$ cat config.mk
export PLATFORM = asap7
export DESIGN_NAME = lcd_text_buffer
export DESIGN_NICKNAME = d
export VERILOG_FILES = /design/src/rtl/lcd_text_buffer.sv
export SDC_FILE = /design/constraint.sdc
export NUM_CORES = 1
export LEC_CHECK = 0
export BUFFER_PORTS_ARGS = -buffer_cell BUFx2_ASAP7_75t_R
export CAP_MARGIN = 20
export CORE_MARGIN = 1
export CORE_UTILIZATION = 55
export CORNER = TC
export CTS_BUF_LIST = BUFx16f_ASAP7_75t_R
export CTS_CLUSTER_DIAMETER = 30
export DETAILED_ROUTE_END_ITERATION = 10
export GPL_TIMING_DRIVEN = 0
export PLACE_DENSITY = 0.76
export SETUP_SLACK_MARGIN = 30.0
export SYNTH_ARGS = -nofsm -noshare
export SYNTH_HDL_FRONTEND = slang
export SYNTH_SLANG_ARGS = --single-unit
$ cat constraint.sdc
# times in ps, capacitances in fF
create_clock -name clk -period 350 [get_ports clk]
set_input_delay 52.5 -clock clk [delete_from_list [all_inputs] [get_ports clk]]
set_output_delay 52.5 -clock clk [all_outputs]
set_load 0.5 [all_outputs]
$ cat src/rtl/lcd_text_buffer.sv
// +---------------------------------------------------------------------------+
// | Module      : lcd_text_buffer                                             |
// | Description : Character buffer for a text LCD. A host byte stream is      |
// |               written at a cursor and a display driver reads characters   |
// |               back. A refresh request is raised whenever contents change. |
// | Option      : define LCD_TEXT_BUFFER_CTRL_EN to decode FF/CR/LF codes     |
// | Revision    : 1.0 - initial release                                       |
// +---------------------------------------------------------------------------+
`default_nettype none

module lcd_text_buffer #(
  parameter int         LINE_WIDTH = 16,
  parameter int         NUM_LINES  = 4,
  parameter logic [7:0] CLEAR_CHAR = 8'h20,
  localparam int        DEPTH      = LINE_WIDTH * NUM_LINES,
  localparam int        AW         = $clog2(DEPTH)
) (
  input  logic          clk,
  input  logic          rst,
  input  logic          wr_valid,
  input  logic [7:0]    wr_data,
  output logic          wr_ready,
  input  logic [AW-1:0] rd_addr,
  output logic [7:0]    rd_data,
  output logic          trg,
  input  logic          busy,
  output logic [AW-1:0] cursor
);

  localparam int CW = (LINE_WIDTH > 1) ? $clog2(LINE_WIDTH) : 1;

  localparam logic [AW-1:0] c_last_addr = AW'(DEPTH - 1);
  localparam logic [CW-1:0] c_last_col  = CW'(LINE_WIDTH - 1);

`ifdef LCD_TEXT_BUFFER_CTRL_EN
  localparam logic [7:0]    c_code_lf   = 8'h0A;
  localparam logic [7:0]    c_code_ff   = 8'h0C;
  localparam logic [7:0]    c_code_cr   = 8'h0D;
  localparam logic [AW-1:0] c_last_line = AW'((NUM_LINES - 1) * LINE_WIDTH);
  localparam logic [AW-1:0] c_line_step = AW'(LINE_WIDTH);
`endif

  typedef enum logic [0:0] {
    W_CLEAR = 1'b0,
    W_IDLE  = 1'b1
  } wr_state_t;

  typedef enum logic [1:0] {
    R_IDLE    = 2'd0,
    R_WAIT_HI = 2'd1,
    R_WAIT_LO = 2'd2
  } rf_state_t;

  wr_state_t     r_wr_state, w_wr_state_nxt;
  rf_state_t     r_rf_state, w_rf_state_nxt;
  logic [AW-1:0] r_clr_addr, w_clr_addr_nxt;
  logic [AW-1:0] r_cursor,   w_cursor_nxt;
  logic [CW-1:0] r_col,      w_col_nxt;
  logic          r_dirty,    w_dirty_nxt;
  logic [7:0]    r_rd_data;

  logic [7:0]    r_mem [DEPTH];

  logic          w_xfer;
  logic          w_store;
  logic          w_dirty_set;
  logic          w_trg;
  logic          w_mem_we;
  logic [AW-1:0] w_mem_addr;
  logic [7:0]    w_mem_wdata;

`ifdef LCD_TEXT_BUFFER_CTRL_EN
  logic [AW-1:0] w_line_start;
  logic [AW-1:0] w_next_line;

  // The column counter lets line arithmetic avoid a divider.
  assign w_line_start = r_cursor - AW'(r_col);
  assign w_next_line  = (w_line_start == c_last_line) ? '0 : w_line_start + c_line_step;
`endif

  assign w_xfer   = wr_valid & wr_ready;
  assign wr_ready = (r_wr_state == W_IDLE);
  assign cursor   = r_cursor;
  assign rd_data  = r_rd_data;
  assign trg      = w_trg;

  always_comb begin
    w_wr_state_nxt = r_wr_state;
    w_clr_addr_nxt = r_clr_addr;
    w_cursor_nxt   = r_cursor;
    w_col_nxt      = r_col;
    w_store        = 1'b0;
    w_dirty_set    = 1'b0;
    w_mem_we       = 1'b0;
    w_mem_addr     = r_cursor;
    w_mem_wdata    = wr_data;

    case (r_wr_state)
      W_CLEAR: begin
        w_mem_we    = 1'b1;
        w_mem_addr  = r_clr_addr;
        w_mem_wdata = CLEAR_CHAR;
        if (r_clr_addr == c_last_addr) begin
          w_wr_state_nxt = W_IDLE;
          w_clr_addr_nxt = '0;
          w_cursor_nxt   = '0;
          w_col_nxt      = '0;
          w_dirty_set    = 1'b1;
        end else begin
          w_clr_addr_nxt = r_clr_addr + 1'b1;
        end
      end

      W_IDLE: begin
        if (w_xfer) begin
          w_dirty_set = 1'b1;
`ifdef LCD_TEXT_BUFFER_CTRL_EN
          if (wr_data == c_code_ff) begin
            w_wr_state_nxt = W_CLEAR;
            w_clr_addr_nxt = '0;
          end else if (wr_data == c_code_cr) begin
            w_cursor_nxt = w_line_start;
            w_col_nxt    = '0;
          end else if (wr_data == c_code_lf) begin
            w_cursor_nxt = w_next_line;
            w_col_nxt    = '0;
          end else begin
            w_store = 1'b1;
          end
`else
          w_store = 1'b1;
`endif
        end
      end

      default: begin
        w_wr_state_nxt = W_CLEAR;
        w_clr_addr_nxt = '0;
      end
    endcase

    if (w_store) begin
      w_mem_we     = 1'b1;
      w_mem_addr   = r_cursor;
      w_cursor_nxt = (r_cursor == c_last_addr) ? '0 : r_cursor + 1'b1;
      w_col_nxt    = (r_col == c_last_col) ? '0 : r_col + 1'b1;
    end
  end

  // Refresh handshake: pulse trg, then wait for one full busy high/low cycle.
  always_comb begin
    w_rf_state_nxt = r_rf_state;
    w_trg          = 1'b0;

    case (r_rf_state)
      R_IDLE: begin
        if (r_dirty && !busy && (r_wr_state == W_IDLE)) begin
          w_trg          = 1'b1;
          w_rf_state_nxt = R_WAIT_HI;
        end
      end
      R_WAIT_HI: begin
        if (busy) begin
          w_rf_state_nxt = R_WAIT_LO;
        end
      end
      R_WAIT_LO: begin
        if (!busy) begin
          w_rf_state_nxt = R_IDLE;
        end
      end
      default: begin
        w_rf_state_nxt = R_IDLE;
      end
    endcase
  end

  // A change landing in the trigger cycle must not be lost.
  assign w_dirty_nxt = w_dirty_set | (r_dirty & ~w_trg);

  always_ff @(posedge clk or negedge rst) begin
    if (!rst) begin
      r_wr_state <= W_CLEAR;
      r_rf_state <= R_IDLE;
      r_clr_addr <= '0;
      r_cursor   <= '0;
      r_col      <= '0;
      r_dirty    <= 1'b0;
      r_rd_data  <= 8'h00;
    end else begin
      r_wr_state <= w_wr_state_nxt;
      r_rf_state <= w_rf_state_nxt;
      r_clr_addr <= w_clr_addr_nxt;
      r_cursor   <= w_cursor_nxt;
      r_col      <= w_col_nxt;
      r_dirty    <= w_dirty_nxt;
      r_rd_data  <= r_mem[rd_addr];
    end
  end

  always_ff @(posedge clk) begin
    if (w_mem_we) begin
      r_mem[w_mem_addr] <= w_mem_wdata;
    end
  end

endmodule

`default_nettype wire
Word-level counts from Yosys, hierarchy flattened
Memories as Yosys holds them, arrays and structs flattened. A register that Yosys moved wholly into a read port is not among the register bits.
Index checks and enable logic that the tools add are counted.
{ "classes": {"div_mod_pow": 0, "bitwise": 5, "shifts": 0, "magnitude_cmp": 0, "multipliers": 0, "n_reduce_logical": 8, "n_eq_ne": 8, "mux": 23, "add_sub_neg": 2} }
{ "op_table": {"columns": ["cell", "count"], "rows": [
  ["$mux W6", 7],
  ["$add A6 B1 Y6 const B", 2],
  ["$eq A6 B6 Y1 const B", 2],
  ["$mux W1", 10],
  ["$mux W8", 1],
  ["$mux W2", 3],
  ["$ne A2 B2 Y1 const B", 3],
  ["$pmux W2 S3", 1],
  ["$reduce_and A3 Y1", 1],
  ["$and A1 B1 Y1", 2],
  ["$eq A2 B1 Y1 const B", 1],
  ["$eq A2 B2 Y1 const B", 1],
  ["$logic_and A1 B1 Y1", 2],
  ["$logic_not A1 Y1", 2],
  ["$logic_not A2 Y1", 1],
  ["$ne A2 B1 Y1 const B", 1],
  ["$not A1 Y1", 2],
  ["$pmux W1 S2", 1],
  ["$reduce_and A2 Y1", 1],
  ["$reduce_bool A2 Y1", 1],
  ["$or A1 B1 Y1", 1]
]} }
{ "word_totals": {"out_inout_bits": 16, "latch_bits": 0, "n_memories": 1, "elab_cells": 52, "mem_bits_rw": 512, "romBits": 0, "register_bits": 16} }
{ "mem_list": {"columns": ["memory", "words", "width", "read_ports", "rd_clocked_by_memory_dff", "wr", "line", "text"], "rows": [
  ["r_mem", 64, 8, 1, 1, 1, "62", "logic [7:0] r_mem [DEPTH];"]
]} }

Depth between registers and ports, before layout
Gate-level depths: netlist (run 1).
{ "depth": {"word_depth": 8, "depth_mapped": 11, "depth_no_buf": 6} }

Worst setup path after synthesis (run 1)
Ideal clock, no wire load.
{ "synth_path": {"path_kind": "register to register", "start": "reg r_wr_state, in the netlist wr_ready", "end": "mem r_mem[19][5]", "required_ps": 332.0, "stages_incl_launch_ff": 11, "arrival_ps": 296.7, "slack_ps": 35.3, "path_cell_list": "DFFASRHQNx1 -> BUFx12f -> INVx4 -> BUFx12f -> AOI21x1 -> OR3x2 -> OR3x1 -> BUFx6f -> BUFx12f -> NAND2x1 -> OA21x2"} }
{ "synth_via": {"elab_chain_cells": 6} }
{ "synth_rtl": {"columns": ["item", "line", "text"], "rows": [
  ["start, declared", "54", "wr_state_t r_wr_state, w_wr_state_nxt;"],
  ["start signal, assigned", "191", "r_wr_state <= w_wr_state_nxt;"],
  ["$and A1 B1 Y1", "81", "assign w_xfer = wr_valid & wr_ready;"],
  ["$mux W1", "115", "if (w_xfer) begin"],
  ["$mux W1", "98", "case (r_wr_state)"],
  ["$mux W1", "142", "if (w_store) begin"],
  ["$mux W1", "202", "if (w_mem_we) begin"],
  ["$mux W1 (not written as such)", "203", "r_mem[w_mem_addr] <= w_mem_wdata;"],
  ["end, declared", "62", null]
]} }
Several ways; a longest one is shown, not always the timed one.

Worst setup path in the final report (run 1)
{ "layout_path": {"start": "reg r_wr_state, in the netlist wr_ready", "end": "mem r_mem[36][5]"} }
The elaborated chain is that of the path after synthesis.

==> results of run 1 <==
[synthesized netlist by cell type, types with 46 or more instances]
master	count	area [µm²]
AND3x1	117	10.2
AO21x1	302	26.4
BUFx2	132	9.62
BUFx3	51	4.46
DFFHQNx1	512	149
INVx1	263	11.5
NAND2x1	495	43.3
NOR2x1	193	16.9
OA211x2	234	27.3
OA21x2	201	20.5
OAI21x1	62	7.23
OR5x1	46	5.37
[routing by layer]
metal	up-vias	share of wire [%]	track usage, %
M1	10300	-	-
M2	16000	30	37.6
M3	2944	46	33.1
M4	348	19	8.83
M5	34	3.5	3.13
M6	0	0.43	0
M7	-	0	0
[power by group through the flow]
stage | sequential, mW | clock, mW | combinational, mW
final | 1.79 | 1.25 | 0.208
after global routing | 1.79 | 1.29 | 0.209
after CTS | 1.80 | 1.24 | 0.199
after detailed placement | 1.86 | 0 | 0.198
after global placement | 1.86 | 0 | 0.197
after floorplan | 1.86 | 0 | 0.143
[cell usage in the layout (no fill, tap or decap), drive strengths merged, types with 18 or more instances in the layout]
cell	count
OR5	46
INV	287
OA211	234
NAND2	500
AOI21	18
AND3	118
DFFHQN	512
BUF	571
AO21	306
NOR2	196
OA21	201
OAI21	62
OR2	18
TIEHI	24
AND2	53
OR3	29
DFFASRHQN	24
[logic make-up (layout without fill, tap and decap cells)]
| family | count (synthesis) | after routing | synth area share, % |
|---|---|---|---|
| buffers and inverters | 503 | 858 | 9.13 |
| and+or+nand+nor | 969 | 974 | 23.8 |
| other | 1 | 24 | 0.0118 |
| AOI/OAI and AO/OA | 854 | 854 | 24.1 |
| DFF | 536 | 536 | 42.7 |
| xor gates and xnor gates | 7 | 7 | 0.303 |
[sequential cells by signal, indices dropped and copies added (netlist names)]
name	flops
wr_ready	1
cursor	6
r_dirty	1
rd_data	8
r_rf_state	2
r_mem	512
r_clr_addr	6
[final timing paths]
check / from / end
setup / recovery: wr_ready / r_mem[36][5]
hold / removal: busy / r_rf_state[1]
setup reg to reg: wr_ready / r_mem[36][5]
hold reg to reg: r_mem[25][1] / r_mem[25][1]
max in group asynchronous: rst / r_clr_addr[5]
min in group asynchronous: rst / rd_data[1]
[area by class of cell]
| class | count | area [µm²] |
|---|---|---|
| Sequential cell | 536 | 158 |
| Tap cell | 238 | 6.94 |
| Inverter | 267 | 11.9 |
| Clock buffer | 30 | 9.62 |
| Clock inverter | 20 | 1.24 |
| Multi-Input combinational cell | 1835 | 194 |
| Tie cell | 24 | 1.05 |
| Buffer | 236 | 30.4 |
| Timing Repair Buffer | 305 | 40.8 |
| Fill cell | 2912 | 211 |
[worst max-delay path: cells and delay by family (launching register included)]
kind	cells	cell delay, ps
buf+inv	4	110
compound gates	2	64
simple gates	4	87
flops	1	67
[what timing repair did]
action / CTS / global route
resized for setup: 228 / 454
setup buffers: 104 / 111
hold buffers: 2 / 0
gates cloned: 38 / 25
hold endpoints to repair: 25 / 0
setup endpoints to repair: 478 / 495
pin swaps: 39 / 57
==> flow_metrics.py, run 1 <==
metrics = {
    "clocking": {
        "root_buffer": "BUFx16f",
        "cts_tree": "built",
        "clk_pin_slew_worst_paths_ps": 16,
        "htree_num_levels": 1,
        "cts_made_buffers": 29,
        "cts_buffer_depth": 3,
        "clk_latency_ps": 86,
        "cts_sinks": 536,
    },
    "pwr": {
        "switching_share_pct": 23.9,
        "vdd_drop_max_mv": 5.05,
        "pwr-share-seq_pct": 55.1,
        "pwr-share-comb_pct": 6.4,
        "power_density_nw_per_um2": 7170,
        "p_int_mw": 2.48,
        "switching_power_uw": 777,
        "power_mw": 3.26,
        "cellLeakagePower_nw": 556,
        "clock_power_share_pct": 38.5,
    },
    "worst_setup_path": {
        "crit_path_start_kind": "register",
        "cp_common_cell": "BUFx12f",
        "reg2reg_setup_slack_ps": -7,
        "cp_max_fo": 8,
        "endpoint_kind": "register",
        "r2r.worst_path.cells": 10,
        "crit_chain": "BUFx12 -> AND2x4 -> AO21x2 -> BUFx3 -> AND3x4 -> BUFx12f -> AND2x6 -> BUFx12f -> NAND2x2 -> OA21x2",
        "arrival_ps": 422,
        "max_stage_delay_ps": 67,
        "worstPathRequired_ps": 415,
        "crit_slowest_cell": "DFFASRHQNx1",
        "crit_type": "reg2reg",
    },
    "timing": {
        "setup_viol_count_final": 32,
        "finalHoldViolations": 0,
        "layout_setup_ws_ps": -7.47,
        "slew_violations": 0,
        "period_share_pct": 102,
        "rsz0062_at_grt": "yes",
        "setup-tns-final_ps": -85.1,
        "worst_slew_pin_slew_ps": 152,
        "clock-skew-final_ps": 10.9,
        "fin_crit_ps": 357,
        "timing.hold.ws_ps": 8.87,
        "slew_headroom_pct": 52.6,
        "timing.fmax_mhz": 2800,
    },
    "yosys": {
        "synthArstFlopShare_pct": 4.48,
        "synth_area_um2": 371,
        "yosysSeqAreaShare_pct": 42.7,
        "synth_warnings": 1,
        "synthCells": 2870,
        "yosysUniqueCellTypes": 41,
        "ys.flop_type": "DFFHQNx1",
        "avgSynthCellArea_um2": 0.129,
        "synth_seq_cells": 536,
    },
    "global_routing": {
        "grt_pass1_wl_um": 15900,
        "grt_pass1_vias": 24400,
        "grt_overflow": 0,
        "grt_max_degree": 25,
        "grt_util_all_layers_pct": 16.9,
    },
    "place": {
        "numPortBuffers": 30,
        "placed_area_um2": 381,
        "gp_congestion": 0.702,
        "dp_cells": 3161,
        "hpwlAfterDp_um": 8290,
        "place_ws_ps": -0.189,
    },
    "floorplanning": {
        "initial_utilization_pct": 55.8,
        "die_h_um": 28.0,
        "coreArea_um2": 665,
        "die_w_um": 28.0,
        "rows": 95,
        "die_area_um2": 782,
        "pin_count": 34,
    },
    "layout": {
        "final_util_pct": 68.3,
        "layout.cells.non_filler": 3491,
        "diodes": 0,
        "finalNetCount": 3252,
        "layout-drive-gt1-share_pct": 42.2,
        "fin_area_um2": 454,
        "syn_to_final_growth_pct": 22.3,
    },
    "flow_run": {
        "maxCapViolCount": 0,
    },
    "drt": {
        "drt.antenna.violating_nets": 0,
        "drt-m2-wl_um": 3640,
        "totalWireLength_um": 12000,
        "drt_iter0_markers": 915,
        "wl_m4_um": 2330,
        "wl_per_cell_um": 3.43,
        "drc_errors": 0,
        "drt_pass1_iterations": 5,
        "vias_per_cell": 8.48,
        "wl_m3_um": 5520,
        "num_vias": 29600,
    },
    "min_path": {
        "hp-class": "in2reg",
        "worstHoldPathCells": 3,
    },
    "outcome": {
        "violations": "negative setup slack",
        "outcome": "finished with violations",
    },
}
Note: power is estimated with default switching activity, not from simulation.
==> inputs of run 2 (changes only) <==
- clock period: 350 -> 378 ps (I/O delays scaled with it)
==> run 2 against run 1 <==
Compared with the run above:
- die area stayed put
- total power decreased by 7.6%
- sequential power is 7% lower
- register-to-register slack improved by 25 ps
- clock-buffer cell count unchanged
- combinational power fell by 8%
- cell count shrank 5.1%
- critical path depth shrank 1
- highest routed layer unchanged
- largest cell class unchanged
- sequential cell count did not move
- non-clock buffer count fell by 172
- via count shrank 3.9%
- maximum frequency fell by 0.90%
- the run now ends clean
==> flow_metrics.py, run 2 (same netlist as run 1, synthesis figures left out) <==
metrics = {
    "clocking": {
        "htree_num_levels": 1,
        "cts_made_buffers": 29,
        "clk_pin_slew_worst_paths_ps": 16,
        "cts_buffer_depth": 3,
        "root_buffer": "BUFx16f",
        "clk_latency_ps": 87,
        "cts_sinks": 536,
        "cts_tree": "built",
    },
    "drt": {
        "num_vias": 28500,
        "wl_m3_um": 5140,
        "wl_m4_um": 2110,
        "vias_per_cell": 8.59,
        "totalWireLength_um": 11200,
        "drt.antenna.violating_nets": 0,
        "drt_iter0_markers": 887,
        "drc_errors": 0,
        "drt_pass1_iterations": 7,
        "drt-m2-wl_um": 3640,
        "wl_per_cell_um": 3.39,
    },
    "global_routing": {
        "grt_pass1_wl_um": 15300,
        "grt_util_all_layers_pct": 16.2,
        "grt_overflow": 0,
        "grt_pass1_vias": 23300,
        "grt_max_degree": 25,
    },
    "layout": {
        "finalNetCount": 3075,
        "largest_reg_flops": 512,
        "final_util_pct": 60.8,
        "final_cell_mix": "512 x DFFHQNx1, 491 x NAND2x1, 302 x AO21x1, 267 x INVx1, 234 x OA211x2",
        "top_register": "r_mem",
        "fin_area_um2": 404,
        "num-fill-cells": 3291,
        "layout.cells.non_filler": 3314,
        "diodes": 0,
        "syn_to_final_growth_pct": 8.87,
        "seqCellArea_um2": 158,
        "layout-drive-gt1-share_pct": 31.6,
        "layout_commonest_cell": "DFFHQNx1",
        "multi_input_area_um2": 179,
    },
    "worst_setup_path": {
        "worstSetupEndpoint": "r_mem[49][4]",
        "cp_top_family": "simple AND/OR/NAND/NOR gates",
        "max_stage_delay_ps": 66,
        "worstPathRequired_ps": 443,
        "r2r_start": "wr_ready",
        "crit_chain": "BUFx12 -> INVx8 -> BUFx12f -> AOI21x1 -> OR3x1 -> NOR2x1 -> BUFx3 -> NAND2x1 -> OAI21x1",
        "critPathLaunch": "wr_ready",
        "arrival_ps": 426,
        "path_depth": 9,
        "reg2reg_setup_slack_ps": 17,
        "crit_type": "reg2reg",
        "cp_max_fo": 10,
        "endpoint_kind": "register",
        "critPathBufInv": 4,
        "r2r.worst_path.cells": 9,
        "crit_path_start_kind": "register",
        "r2r-end": "r_mem[49][4]",
        "crit_slowest_cell": "DFFASRHQNx1",
    },
    "timing": {
        "setup-tns-final_ps": 0,
        "slew_headroom_pct": 52.1,
        "period_share_pct": 95.4,
        "rsz0062_at_grt": "yes",
        "clock-skew-final_ps": 10.2,
        "fin_crit_ps": 361,
        "setup_viol_count_final": 0,
        "slew_violations": 0,
        "worst_slew_pin_slew_ps": 153,
        "timing.fmax_mhz": 2770,
        "finalHoldViolations": 0,
    },
    "place": {
        "gp_congestion": 0.702,
        "hpwlAfterDp_um": 8290,
        "dp_cells": 3161,
        "numPortBuffers": 30,
        "placed_area_um2": 381,
    },
    "floorplanning": {
        "die_area_um2": 782,
        "die_w_um": 28.0,
        "rows": 95,
        "pin_count": 34,
        "coreArea_um2": 665,
        "die_h_um": 28.0,
        "initial_utilization_pct": 55.8,
    },
    "flow_run": {
        "maxCapViolCount": 0,
    },
    "outcome": {
        "outcome": "finished, final reports clean",
    },
    "min_path": {
        "hp-class": "in2reg",
        "worstHoldPathCells": 3,
    },
    "pwr": {
        "vdd_drop_max_mv": 4.66,
        "cellLeakagePower_nw": 426,
        "power_density_nw_per_um2": 7450,
    },
}
run 2: how the worst min path moves through the flow:
stage | startpoint | slack [ps] | end
floorplan | rst | 36 | cursor[0]
global placement | r_mem[41][2] | 52 | r_mem[41][2]
detailed placement | r_mem[41][2] | 53 | r_mem[41][2]
CTS | busy | 6 | r_rf_state[1]
global route | busy | 9 | r_rf_state[1]
finish | busy | 12 | r_rf_state[1]
run 2: timing repair:
action,in CTS,in global routing
endpoints found under the setup margin,21,124
resized for setup,3,51
hold buffers,2,0
setup buffers,4,84
hold endpoints to repair,21,0
pin swaps,7,26
cloned,1,12
run 2: area by class of cell:
| type | instances | area share (%) |
|---|---|---|
| multi-input cells | 1830 | 44.4 |
| tie cells | 24 | 0.260 |
| clock inverters | 20 | 0.307 |
| well taps | 238 | 1.72 |
| repair buffers | 133 | 2.86 |
| inverters | 267 | 2.94 |
| clock buffers | 30 | 2.38 |
| flip-flops and latches | 536 | 39.2 |
| plain buffers | 236 | 5.89 |
run 2: tightest hold or removal path: cells and delay by family:
kind	cells	cell delay, ps
AND/OR/NAND/NOR	1	19
buffers and inverters	2	33
run 2: power breakdown:
group          leakage, nW  switching (mW)  internal [mW]  total [mW]
combinational          295           0.116         0.0749       0.191
clock                 16.5           0.597          0.560        1.16
sequential             115         0.00173           1.66        1.66
run 2: metal layers:
layer  up-vias  share of wire [%]  GRT usage, %
M1        9940                  -             -
M2       15400                 32          37.4
M3        2795                 46          31.4
M4         284                 19          7.94
M5          16                2.8          2.83
M6           0               0.17         0.102
M7           -                  0             0
run 2: stage by stage:
stage          hold slack (ps)  total power, mW  setup WS, ps
6_report                  12.0             3.01          17.3
5_1_grt                   9.03             3.04          15.9
4_1_cts                   5.90             2.99          24.7
3_5_place_dp              53.0             1.90          27.8
3_3_place_gp              52.2             1.90          29.3
2_1_floorplan             35.5             1.85          63.3
